**src/rtl/mvau_defn.sv**
```systemverilog
// rtl/mvau_defn.sv - shared types and width helpers for the MVAU activation feeder
package mvau_defn;

    typedef enum logic {
        FILL  = 1'b0,
        REUSE = 1'b1
    } feed_state_e;

    function automatic int calc_ti(input int tsrci, input int simd);
        return tsrci * simd;
    endfunction

    // Weight address must span SF*NF entries, never narrower than one bit.
    function automatic int calc_wa(input int sf, input int nf);
        return (sf * nf > 1) ? $clog2(sf * nf) : 1;
    endfunction

    function automatic int cnt_w(input int n);
        return (n > 1) ? $clog2(n) : 1;
    endfunction

    localparam int TI_DEFAULT = calc_ti(4, 2);
    localparam int WA_DEFAULT = calc_wa(4, 3);

endpackage

```
**src/rtl/mvau_feed_buf.sv**
```systemverilog
// rtl/mvau_feed_buf.sv - SF-deep activation buffer, one write port, async read port
module mvau_feed_buf
    import mvau_defn::*;
#(
    parameter int DEPTH = 4,
    parameter int WIDTH = 8,
    localparam int AW   = cnt_w(DEPTH)
) (
    input  logic             clk,
    input  logic             we,
    input  logic [AW-1:0]    waddr,
    input  logic [WIDTH-1:0] wdata,
    input  logic [AW-1:0]    raddr,
    output logic [WIDTH-1:0] rdata
);

    logic [WIDTH-1:0] mem [DEPTH];

    // No reset: entries are always rewritten during FILL before REUSE reads them.
    always_ff @(posedge clk) begin
        if (we) begin
            mem[waddr] <= wdata;
        end
    end

    assign rdata = mem[raddr];

endmodule

```
**src/rtl/mvau_stream_feed.sv**
```systemverilog
// rtl/mvau_stream_feed.sv - activation feeder replaying each input vector NF times
module mvau_stream_feed
    import mvau_defn::*;
#(
    parameter int SIMD  = 2,
    parameter int TSrcI = 4,
    parameter int SF    = 4,
    parameter int NF    = 3,
    localparam int TI   = calc_ti(TSrcI, SIMD),
    localparam int WA   = calc_wa(SF, NF)
) (
    input  logic          clk,
    input  logic          rst,
    input  logic          in_v,
    input  logic [TI-1:0] in_act,
    output logic          in_rdy,
    input  logic          out_rdy,
    output logic [TI-1:0] out_act,
    output logic          do_mvau_stream,
    output logic          sf_clr,
    output logic          nf_clr,
    output logic [WA-1:0] wgt_addr
);

    localparam int SW = cnt_w(SF);
    localparam int NW = cnt_w(NF);

    feed_state_e    state_q, state_d;
    logic [SW-1:0]  sf_q;
    logic [NW-1:0]  nf_q;
    logic           issue;
    logic           sf_last;
    logic           nf_last;
    logic [TI-1:0]  buf_rdata;
    logic [WA-1:0]  beat_addr;

    assign sf_last   = (sf_q == SW'(SF - 1));
    assign nf_last   = (nf_q == NW'(NF - 1));
    assign beat_addr = WA'(nf_q) * WA'(SF) + WA'(sf_q);

    always_comb begin
        state_d = state_q;
        in_rdy  = 1'b0;
        issue   = 1'b0;
        case (state_q)
            FILL: begin
                in_rdy = out_rdy;
                issue  = in_v & out_rdy;
            end
            REUSE: begin
                issue = out_rdy;
            end
            default: state_d = FILL;
        endcase
        // With NF==1 nf_last is constant, so the FSM never leaves FILL.
        if (issue && sf_last) begin
            state_d = nf_last ? FILL : REUSE;
        end
    end

    always_ff @(posedge clk) begin
        if (rst) begin
            state_q <= FILL;
        end else begin
            state_q <= state_d;
        end
    end

    always_ff @(posedge clk) begin
        if (rst) begin
            sf_q           <= '0;
            nf_q           <= '0;
            do_mvau_stream <= 1'b0;
            sf_clr         <= 1'b0;
            nf_clr         <= 1'b0;
            out_act        <= '0;
            wgt_addr       <= '0;
        end else begin
            do_mvau_stream <= issue;
            sf_clr         <= issue & sf_last;
            nf_clr         <= issue & sf_last & nf_last;
            if (issue) begin
                out_act  <= (state_q == FILL) ? in_act : buf_rdata;
                wgt_addr <= beat_addr;
                sf_q     <= sf_last ? '0 : sf_q + 1'b1;
                if (sf_last) begin
                    nf_q <= nf_last ? '0 : nf_q + 1'b1;
                end
            end
        end
    end

    mvau_feed_buf #(
        .DEPTH (SF),
        .WIDTH (TI)
    ) u_buf (
        .clk   (clk),
        .we    (issue && (state_q == FILL) && (NF > 1)),
        .waddr (sf_q),
        .wdata (in_act),
        .raddr (sf_q),
        .rdata (buf_rdata)
    );

endmodule

```
**config.mk**
```make
export PLATFORM = asap7
export DESIGN_NAME = mvau_stream_feed
export DESIGN_NICKNAME = d
export VERILOG_FILES = /design/src/rtl/mvau_defn.sv /design/src/rtl/mvau_feed_buf.sv /design/src/rtl/mvau_stream_feed.sv
export SDC_FILE = /design/constraint.sdc
export NUM_CORES = 1
export LEC_CHECK = 0
export BUFFER_PORTS_ARGS = -buffer_cell BUFx2_ASAP7_75t_R
export CAP_MARGIN = 30
export CORE_AREA = 1 1 10.6 10.8
export CORNER = BC
export DETAILED_ROUTE_END_ITERATION = 10
export DIE_AREA = 0 0 11.6 11.8
export PLACE_DENSITY = 0.66
export SETUP_SLACK_MARGIN = 40.0
export SLEW_MARGIN = 40
export SYNTH_ARGS = -nofsm -noshare
export SYNTH_HDL_FRONTEND = slang
export SYNTH_SLANG_ARGS = --single-unit
```
**constraint.sdc**
```tcl
# times in ps, capacitances in fF
create_clock -name clk -period 262 [get_ports clk]
set_input_delay 13.1 -clock clk [delete_from_list [all_inputs] [get_ports clk]]
set_output_delay 13.1 -clock clk [all_outputs]
set_load 0.5 [all_outputs]
```
== Word level (Yosys, flattened, before mapping) ==
Memories as Yosys holds them, arrays and structs flattened. A register that Yosys moved wholly into a read port is not among the register bits.
Index checks and enable logic that the tools add are counted.
W data, S select, Z words.

* Register bits: 12
* RAM bits: 32
* Bits of input ports: 12
* Output and inout bits: 16
* Word-level logic and storage cells: 27
* Memories kept: 1

{| class="wikitable"
|+ Memory list
! memory !! depth !! bits a word !! rd ports !! clocked after memory_dff !! write ports !! line !! text
|-
| u_buf.mem || 4 || 8 || 1 || 1 || 1 || mvau_feed_buf.sv:17 || <nowiki>logic [WIDTH-1:0] mem [DEPTH];</nowiki>
|}

* $add $sub $neg: 3
* Equality and inequality tests: 2
* Muxes and demuxes: 7
* Bitwise logic cells: 4
* Reduce and logical (&&, ||, !) cells: 3

{| class="wikitable"
|+ Operators by type and width
! kind !! number
|-
| $add A2 B1 Y2 const B || 2
|-
| $add A4 B2 Y4 || 1
|-
| $eq A2 B2 Y1 const B || 2
|-
| $mux W1 || 4
|-
| $mux W2 || 2
|-
| $and A1 B1 Y1 || 3
|-
| $logic_and A1 B1 Y1 || 2
|-
| $pmux W1 S2 || 1
|-
| $reduce_and A2 Y1 || 1
|-
| $not A1 Y1 || 1
|}

== Depth between registers and ports, before layout ==
Gate-level depths: netlist of the first run.

* Word-level depth: 5
* Gate-level depth with buffers: 7
* Mapped depth without buffers: 4

== By module ==
From an unflattened synthesis of the first run, not the netlist that was laid out.

* Cell total of the unflattened synthesis: 288
* Area, all modules: 35.736 µm²

{| class="wikitable"
|+ By module, submodules not included
! module !! instances !! cells an instance !! area each (µm²) !! sequential area each (µm²)
|-
| mvau_feed_buf || 1 || 180 || 22.220 || 9.331
|-
| mvau_stream_feed || 1 || 108 || 13.516 || 5.832
|}

== Worst setup path after synthesis of the first run ==
No wires, ideal clock.

* Path type: reg-to-reg
* Start: register state_q
* End: register sf_q[0]
* Setup time: 15.1 ps
* Arrival time: 149.3 ps
* Data required time: 246.9 ps
* Path slack: 97.7 ps
* Cell stages (with the launch flop): 7
* Buffers on the path: 2
* Period minus slack after synthesis: 164.3 ps
* Cell sequence: DFFHQNx1 -> INVx3 -> BUFx3 -> OA21x2 -> BUFx6f -> AND2x2 -> OA21x2

* Cells in the longest elaborated chain, start to end: 2

{| class="wikitable"
|+ RTL lines
! element !! line !! text
|-
| start: declaration || mvau_stream_feed.sv:28 || <nowiki>feed_state_e state_q, state_d;</nowiki>
|-
| start signal: assignment || mvau_stream_feed.sv:65 || <nowiki>state_q <= state_d;</nowiki>
|-
| $not A1 Y1 || n/a ||
|-
| $pmux W1 S2 (*) || mvau_stream_feed.sv:45 || <nowiki>case (state_q)</nowiki>
|-
| end signal: assignment || mvau_stream_feed.sv:85 || <nowiki>sf_q <= sf_last ? '0 : sf_q + 1'b1;</nowiki>
|-
| end: declaration || mvau_stream_feed.sv:29 || <nowiki>logic [SW-1:0] sf_q;</nowiki>
|}

Mark *: on every way between the ends. The rest lies on a longest branch, timed or not.
A chain may end at the register's enable or synchronous reset.

== Final worst setup path of the first run ==
* Start: register state_q
* End: memory u_buf.mem[3][4]

* Cells in the longest elaborated chain, start to end: 5

{| class="wikitable"
|+ RTL lines
! element !! line !! text
|-
| $not A1 Y1 || n/a ||
|-
| $pmux W1 S2 || mvau_stream_feed.sv:45 ||
|-
| $logic_and A1 B1 Y1 (*) || mvau_stream_feed.sv:98 || <nowiki>.we (issue && (state_q == FILL) && (NF > 1)),</nowiki>
|-
| $mux W1 (*) || mvau_feed_buf.sv:21 || <nowiki>if (we) begin</nowiki>
|-
| $mux W1 (implied by the code) (*) || mvau_feed_buf.sv:22 || <nowiki>mem[waddr] <= wdata;</nowiki>
|-
| end: declaration || mvau_feed_buf.sv:17 ||
|}

Marked as above.

==> results of run 1 <==
logic make-up (layout without fill, tap and decap cells):
logic type | after synthesis | count (layout) | synth area share (%)
flops | 52 | 52 | 42.2
simple gates | 79 | 79 | 20.7
compound gates | 92 | 92 | 27.2
buf+inv | 42 | 80 | 9.97
where the power goes:
part           switching [uW]  internal (uW)  total [uW]
logic                    66.4           96.7         163
clock network            98.4           46.8         145
registers                38.3            372         410
layout by cell type (no fill, tap or decap):
master    Yosys  routed
BUFx3         2       2
AND3x1        6       6
OR4x1         2       2
BUFx4f        1       2
INVx3         1       2
AO21x1       28      28
DFFHQNx1     52      52
AO22x1        8       8
AND5x2        2       2
OA21x2       21      21
BUFx2         6      53
AOI211x1      2       2
OAI21x1       1       1
AOI21x1       8       8
AO21x2        4       4
NAND2x1      36      36
OA211x2      12      12
NAND2x2       1       1
INVx2         2       2
OR5x1         1       1
INVx1        19      19
NOR2x1       18      18
AO32x1        8       8
AND2x2       13      13
timing repair:
| action | CTS | global route |
|---|---|---|
| hold buffers | 21 | 0 |
| endpoints found under the hold margin | 33 | 0 |
| setup endpoints to repair | 0 | 0 |
| setup buffers | 0 | 0 |
registers in the layout, indices dropped and copies added, names as in the netlist:
register and cells:
nf_q 2, sf_q 2, wgt_addr 4, u_buf.mem 32
do_mvau_stream 1, state_q 1, sf_clr 1, out_act 8
nf_clr 1
cell type report:
class                           count  area (um2)
Clock buffer                        7       0.598
Clock inverter                      1      0.0729
Fill cell                         477        53.1
Inverter                           22        1.02
Multi-Input combinational cell    171        17.2
Sequential cell                    52        15.2
Tap cell                           72        2.10
Timing Repair Buffer               50        3.67
stage by stage:
step | total power (uW) | hold slack [ps]
finish | 718 | 0.0596
CTS | 719 | 0.0830
floorplan | 560 | 8.36
global placement | 577 | 24.7
global route | 738 | 0.110
detailed placement | 577 | 24.3
per-layer routing:
| layer | track usage [%] | share of wire (%) |
|---|---|---|
| M2 | 15.3 | 45 |
| M3 | 11.2 | 44 |
| M4 | 1.86 | 8.0 |
| M5 | 1.69 | 2.7 |
| M6 | 0 | 0 |
| M7 | 0 | 0 |
cells in the mapped netlist:
master    instances  area share (%)
OAI21x1           1            0.32
BUFx12f           2             1.5
OA211x2          12             3.9
INVx2             2            0.32
INVx1            19             2.3
AOI21x1           8             2.6
AND3x1            6             1.5
NAND2x2           1            0.41
AND5x2            2             1.6
OR5x1             1            0.32
AND2x2           13             3.2
NOR2x1           18             4.4
AO22x1            8             2.9
OA21x2           21             6.0
BUFx4f            1            0.32
INVx3             1            0.20
AO21x1           28             6.8
NAND2x1          36             8.8
BUFx2             6             1.2
AO21x2            4             1.1
AO32x1            8             2.6
BUFx6f            9             3.6
OR4x1             2            0.57
DFFHQNx1         52              42
AOI211x1          2            0.97
BUFx3             2            0.49
tightest hold or removal path, stage by stage:
cell,delay (ps)
BUFx2,10
BUFx2,12
BUFx2,14
AOI211x1,7
final timing paths:
kind                        start               to  slack (ps)
hold reg to reg   u_buf.mem[3][5]  u_buf.mem[3][5]          47
setup reg to reg          state_q  u_buf.mem[3][4]          57
setup / recovery          state_q  u_buf.mem[3][4]          57
hold / removal                rst          state_q        0.06
==> metrics.cfg, run 1 <==
[status]
status = finished clean

[yosys]
seq_area_frac_synth_pct = 42.2
synth_nets = 277
synth_area_um2 = 36.0
synth_seq_cells = 52
syn-instance-count = 265
yosys_warnings = 1
avgSynthCellArea_um2 = 0.136
yosysUniqueCellTypes = 26

[sta]
worst_pin_slew_ps = 109
maxSlewViolCount = 0
rsz0062_at_grt = no
post-route-period-util_pct = 78.4
max-slew-margin-rel_pct = 66.0
setup_viol = 0
finalHoldViolCount = 0
period_minus_slack_ps = 205
setup_ws_ps = 56.7
max_freq_ghz = 4.87
setup_tns_ps = 0
skew_ps = 3.77

[global_route]
gr-total-overflow = 0
grt_usage_pct = 6.11
grt_pass1_vias = 2197
grt_pass1_wl_mm = 1.07
grt_max_degree = 20

[placement]
hpwl_um = 450
placed_area_um2 = 37.6
portBuffers = 27
preCtsSetupSlack_ps = 61.0
place_inst = 346
place_congestion = 0.525

[worst_hold_path]
hold_path.class = input port to flop
whs_path_depth = 4

[route]
drt_iter0_markers = 56
viasPerCell = 6.45
vias = 2418
drt_first_pass_iters = 3
dr_wl_m3_um = 294
dr_wl_m4_um = 53
postRouteAntennaNets = 0
wl_um = 663
wl_per_cell_um = 1.77
drc = 0
m2_length_um = 296

[power_and_ir_drop]
worst_ir_drop_vdd_mv = 4.09
p_leak_uw = 0.0236
power_density_nw_per_um2 = 18000

[finish]
drive_gt1_share_pct = 37.6
fin_cells = 375
diodes = 0
fin_nets = 314
final_area_um2 = 39.8
post-route-util_pct = 42.9
syn2layout_area_growth_pct = 10.8

[clock_network]
cts.repair.resized = 0
htreeDepth = 2
cts_sinks = 52
clockBufferDepth = 2
clk_latency_ps = 43
cts_buffers = 5
cts_tree = done
clk_pin_slew_ps = 35
cts_root_buffer = BUFx2

[floorplanning]
dieWidth_um = 11.6
dieHeight_um = 11.8
coreArea_um2 = 92.9
rows = 36
initial_core_util_pct = 38.7
dieArea_um2 = 137
io_pins = 28

[critical_path]
cp_slowest_stage_delay_ps = 71
worst_path_max_delay_cell = OR4x1
crit_buf_inv = 1
critPathKind = flop to flop
critPathCaptureType = flop
cp.depth = 4
critPathLaunchType = flop
ff2ff_path_depth = 4
critPathTopFamily = simple AND/OR/NAND/NOR gates
cp.arrival_ps = 240
path_max_fanout = 16
cp_cell_sequence = INVx3 > OR4x1 > NAND2x1 > OA21x2
required_ps = 296

[run]
maxCapViolations = 0

No activity file was read; power rests on OpenSTA's default activity.
==> inputs of run 2 (changes only) <==
- PLACE_DENSITY: 0.66 -> 0.68
- clock period: 262 -> 170 ps (I/O delays scaled with it)
==> run 2 against run 1 <==
Combinational power grew 80%; power is 66% higher; clock-buffer cell count is 1 lower; clock power up 79%; critical path type unchanged.
==> metrics.cfg, run 2 (synthesized netlist as in run 1, its figures left out) <==
[route]
drt_iter0_markers = 51  ; -8.9%
wl_per_cell_um = 1.78  ; +0.55%
drt_first_pass_iters = 3  ; unchanged
wl_um = 736  ; +11%
drc = 0  ; unchanged
viasPerCell = 6.39  ; -0.84%
vias = 2647  ; +9.5%
postRouteAntennaNets = 0  ; unchanged

[sta]
setup_ws_ps = 13.4  ; -43.3 ps
skew_ps = 5.28  ; +1.50 ps
maxSlewViolCount = 0  ; unchanged
setup_tns_ps = 0  ; unchanged
finalHoldViolCount = 0  ; unchanged
worst_pin_slew_ps = 82.7  ; -26.1 ps
rsz0062_at_grt = yes
max_freq_ghz = 6.39  ; +31%
post-route-period-util_pct = 92.1  ; +14 points
period_minus_slack_ps = 157  ; -48.7 ps
setup_viol = 0  ; unchanged
max-slew-margin-rel_pct = 74.2  ; +8.2 points

[worst_hold_path]
hold_path.class = input port to flop
whs_path_depth = 4  ; unchanged

[global_route]
grt_usage_pct = 6.82  ; +0.71 points
grt_max_degree = 20  ; unchanged
grt_pass1_vias = 2479  ; +13%
grt_pass1_wl_mm = 1.20  ; +13%
gr-total-overflow = 0  ; unchanged

[finish]
final_common_cell = BUFx2
multi_input_area_um2 = 18.6  ; +7.8%
fin_nets = 353  ; +12%
seq_area_um2 = 15.2  ; +0.29%
largest_register = u_buf.mem
fin_cells = 414  ; +10%
post-route-util_pct = 49.0  ; +6.1 points
final_cell_mix = 50 x BUFx2, 49 x DFFHQNx1, 30 x BUFx3
syn2layout_area_growth_pct = 26.6
diodes = 0  ; unchanged
drive_gt1_share_pct = 50.9  ; +13 points
fillerInstances = 470  ; -1.5%
top_regs = u_buf.mem x32, out_act x8, wgt_addr x4
largest_reg_flops = 32  ; unchanged

[floorplanning]
dieArea_um2 = 137  ; unchanged
initial_core_util_pct = 38.7  ; unchanged
io_pins = 28  ; unchanged
coreArea_um2 = 92.9  ; unchanged
rows = 36  ; unchanged
dieWidth_um = 11.6  ; unchanged
dieHeight_um = 11.8  ; unchanged

[power_and_ir_drop]
comb_power_share_pct = 24.6  ; +1.9 points
pwr-share-seq_pct = 53.7  ; -3.4 points
power_density_nw_per_um2 = 26200  ; +46%
clock_power_share_pct = 21.7  ; +1.5 points
switchingPower_uw = 347  ; +71%
p_int_uw = 848  ; +65%
p_leak_uw = 0.0316  ; +34%
worst_ir_drop_vdd_mv = 6.48  ; +58%
swShare_pct = 29.0  ; +0.75 points

[critical_path]
critPathCaptureType = flop
ff2ff_path_depth = 5  ; +1
cp.arrival_ps = 191  ; -49 ps
critPathLaunchType = flop
cp_slowest_stage_delay_ps = 61  ; -10 ps
reg2reg_slack_ps = 13  ; -43 ps
worst_path_max_delay_cell = DFFHQNx2
cp_cell_sequence = BUFx6f > AND2x2 > AOI21x1 > AO21x1 > OA211x2
crit_path_start = sf_q[0]
crit_end = out_act[0]
path_max_fanout = 11  ; -5
critPathKind = flop to flop
r2r_end = out_act[0]
r2r-start = sf_q[0]
required_ps = 204  ; -92 ps

[clock_network]
cts_tree = done
clk_latency_ps = 45  ; +2 ps
cts_sinks = 52  ; unchanged
cts_root_buffer = BUFx2
clockBufferDepth = 2  ; unchanged
htreeDepth = 2  ; unchanged
clk_pin_slew_ps = 39  ; +4 ps
cts_buffers = 5  ; unchanged

[placement]
portBuffers = 27  ; unchanged
place_congestion = 0.522  ; -0.42%
place_inst = 355  ; +2.6%
hpwl_um = 450  ; about the same
preCtsSetupSlack_ps = 9.58  ; -51.4 ps

[status]
status = finished clean

[run]
maxCapViolations = 0  ; unchanged

run 2: critical path, delay by kind of cell, from the launching register on:
family / cells / cell delay (ps)
AND/OR/NAND/NOR: 1 / 17
AO/OA/AOI/OAI: 3 / 43
flip-flops: 1 / 61
buffers and inverters: 1 / 22
run 2: per-stage QoR:
stage                     area (um2)  power [uW]  hold WS (ps)
after floorplan                 36.4         865          3.76
after global placement          38.8         892          20.0
after detailed placement        38.8         893          19.9
after CTS                       44.2        1170          2.26
after global routing            45.5        1220         0.659
final                           45.5        1190          3.13
run 2: timing repair:
item / 4_1_cts / 5_1_grt
endpoints found under the setup margin: 52 / 52
gates cloned: 3 / 0
resized for setup: 17 / 15
endpoints found under the hold margin: 33 / 0
setup buffers: 23 / 6
hold buffers: 19 / 0
pin swaps: 10 / 3
run 2: area by class of cell:
class	instances	area share, %
inverter	22	2.31
multi-input combinational	172	40.8
timing repair buffer	88	17.1
clock buffer	6	1.31
sequential	52	33.4
tap	72	4.61
clock inverter	2	0.480
run 2: how the worst min path moves through the flow:
stage | start | endpoint | slack, ps
2_1_floorplan | rst | wgt_addr[0] | 4
3_3_place_gp | rst | wgt_addr[0] | 20
3_5_place_dp | rst | wgt_addr[0] | 20
4_1_cts | in_act[4] | u_buf.mem[0][4] | 2
5_1_grt | in_act[4] | u_buf.mem[0][4] | 0.7
6_report | in_act[7] | u_buf.mem[2][7] | 3
run 2: power groups by stage:
stage	Combinational (uW)	Clock (uW)	Sequential, uW
3_5_place_dp	246	0	648
6_report	294	259	642
5_1_grt	308	271	646
4_1_cts	277	259	632
3_3_place_gp	245	0	647
2_1_floorplan	223	0	642
run 2: layer usage:
metal / global-route usage, % / routed length, um
M7: 0 / 0
M6: 0 / 0
M5: 1.47 / 14
M4: 1.63 / 67
M3: 13.5 / 357
M2: 16.5 / 296
==> inputs of run 3 (changes only) <==
- CTS_BUF_LIST: not set -> BUFx16f_ASAP7_75t_R
==> run 3 against run 2 <==
The run now ends with hold timing unresolved; clock skew is 2.2 ps lower; combinational power decreased by 3%; critical path type unchanged; clock power is 82% higher; hold slack lost 9.0 ps; clock-buffer cell count fell by 1; via count shrank 1.4%; power rose by 17%; largest cell class unchanged; routed wire length rose by 0.54%; worst setup slack improved by 3.9 ps.
==> metrics.cfg, run 3 (synthesized netlist as in run 1, its figures left out) <==
[status]
status = complete, but fails checks
violations = hold timing

[global_route]
grt_usage_pct = 6.59  ; -0.24 points
grt_max_degree = 20  ; unchanged
gr-total-overflow = 0  ; unchanged
grt_pass1_wl_mm = 1.16  ; -3.2%
grt_pass1_vias = 2411  ; -2.7%

[finish]
final_cell_mix = 49 x DFFHQNx1, 39 x BUFx2, 32 x NAND2x1
syn2layout_area_growth_pct = 25.5
multi_input_area_um2 = 18.0  ; -2.8%
final_area_um2 = 45.1  ; -0.86%
seq_area_um2 = 15.2  ; unchanged
drive_gt1_share_pct = 46.4  ; -4.5 points
largest_reg_flops = 32  ; unchanged
top_regs = u_buf.mem x32, out_act x8, wgt_addr x4
fillerInstances = 455  ; -3.2%
final_common_cell = DFFHQNx1
diodes = 0  ; unchanged
fin_nets = 341  ; -3.4%
largest_register = u_buf.mem

[route]
drt_iter0_markers = 53  ; +3.9%
vias = 2611  ; -1.4%
wl_per_cell_um = 1.84  ; +3.5%
wl_um = 740  ; +0.54%
drt_first_pass_iters = 4  ; +1
drc = 0  ; unchanged
postRouteAntennaNets = 0  ; unchanged
viasPerCell = 6.50  ; +1.6%

[sta]
maxSlewViolCount = 0  ; unchanged
setup_tns_ps = 0  ; unchanged
setup_viol = 0  ; unchanged
max-slew-margin-rel_pct = 73.7  ; -0.49 points
finalHoldViolCount = 4  ; +4
worst_pin_slew_ps = 84.2  ; +1.58 ps
post-route-period-util_pct = 89.8  ; -2.3 points
skew_ps = 3.12  ; -2.16 ps
rsz0062_at_grt = yes
max_freq_ghz = 6.55  ; +2.6%
hold_slack_ps = -5.82  ; -8.95 ps
period_minus_slack_ps = 153  ; -3.93 ps

[floorplanning]
io_pins = 28  ; unchanged
dieWidth_um = 11.6  ; unchanged
initial_core_util_pct = 38.7  ; unchanged
coreArea_um2 = 92.9  ; unchanged
dieArea_um2 = 137  ; unchanged
rows = 36  ; unchanged
dieHeight_um = 11.8  ; unchanged

[critical_path]
cp.arrival_ps = 183  ; -8 ps
required_ps = 200  ; -4 ps
critPathLaunchType = flop
path_max_fanout = 7  ; -4
critPathKind = flop to flop
critPathCaptureType = flop

[clock_network]
cts_root_buffer = BUFx16f
clk_pin_slew_ps = 11  ; -28 ps
cts_tree = done
cts-hold-fix-buffers = 10  ; -9
cts_buffers = 5  ; unchanged
clockBufferDepth = 2  ; unchanged
htreeDepth = 2  ; unchanged
cts_sinks = 52  ; unchanged
clk_latency_ps = 33  ; -11 ps

[power_and_ir_drop]
finalPower_uw = 1400  ; +17%
power_density_nw_per_um2 = 31000  ; +18%
worst_ir_drop_vdd_mv = 11.5  ; +77%
p_leak_uw = 0.0312  ; -1.3%

[placement]
place_congestion = 0.522  ; unchanged
placed_area_um2 = 38.8  ; unchanged
portBuffers = 27  ; unchanged
hpwl_um = 450  ; unchanged

[worst_hold_path]
hold_path.class = input port to flop

[run]
maxCapViolations = 0  ; unchanged

-- run 3: path summary, 6_finish.rpt --
path | depth (start not counted) | start | slack (ps) | end
max | 6 | sf_q[0] | 17 | u_buf.mem[0][0]
min | 2 | in_act[7] | -6 | u_buf.mem[2][7]
max reg2reg | 6 | sf_q[0] | 17 | u_buf.mem[0][0]
min reg2reg | 1 | wgt_addr[0] | 41 | wgt_addr[0]
-- run 3: final cells by class --
type                            count  area share (%)
Multi-Input combinational cell    172            40.0
Sequential cell                    52            33.7
Tap cell                           72            4.65
Inverter                           22            2.36
Clock inverter                      3           0.614
Timing Repair inverter              1          0.0969
Clock buffer                        5            3.55
Timing Repair Buffer               75            15.1
-- run 3: critical path, stage by stage (launching register included) --
cell and delay (ps):
DFFHQNx2 43, BUFx3 16, BUFx6f 14, AND5x2 29
BUFx6f 18, NOR2x1 8, AO21x1 17
-- run 3: what timing repair did --
item | CTS | global route
gates resized for setup | 11 | 11
hold endpoints to repair | 33 | 4
endpoints found under the setup margin | 50 | 52
cloned | 3 | 2
pin swaps | 12 | 4
setup buffers | 17 | 7
-- run 3: per-layer routing --
metal | vias up | wire, um | global-route usage, %
M6 | 0 | 0 | 0
M7 | - | 0 | 0
M3 | 156 | 373 | 13.3
M2 | 1406 | 287 | 15.6
M5 | 0 | 16 | 1.47
M4 | 18 | 63 | 1.63
M1 | 1031 | - | -
-- run 3: per-stage QoR --
step           instances  utilization (%)  hold WS, ps  setup slack (ps)
6_report             402             48.6        -5.82              17.3
5_1_grt              402             48.6        -6.16              14.7
4_1_cts              393             47.3        -5.61              18.0
3_5_place_dp         355             41.7         19.9              9.58
3_3_place_gp         355             41.7         20.0              9.30
2_1_floorplan        265                -         3.76              12.3
-- run 3: report_power, final --
group          total [uW]  switching, uW  leakage (uW)  internal (uW)
Sequential            641           63.2       0.00799            577
Clock                 472            192       0.00184            280
Combinational         286            112        0.0213            174
Total                1400            367        0.0312           1030
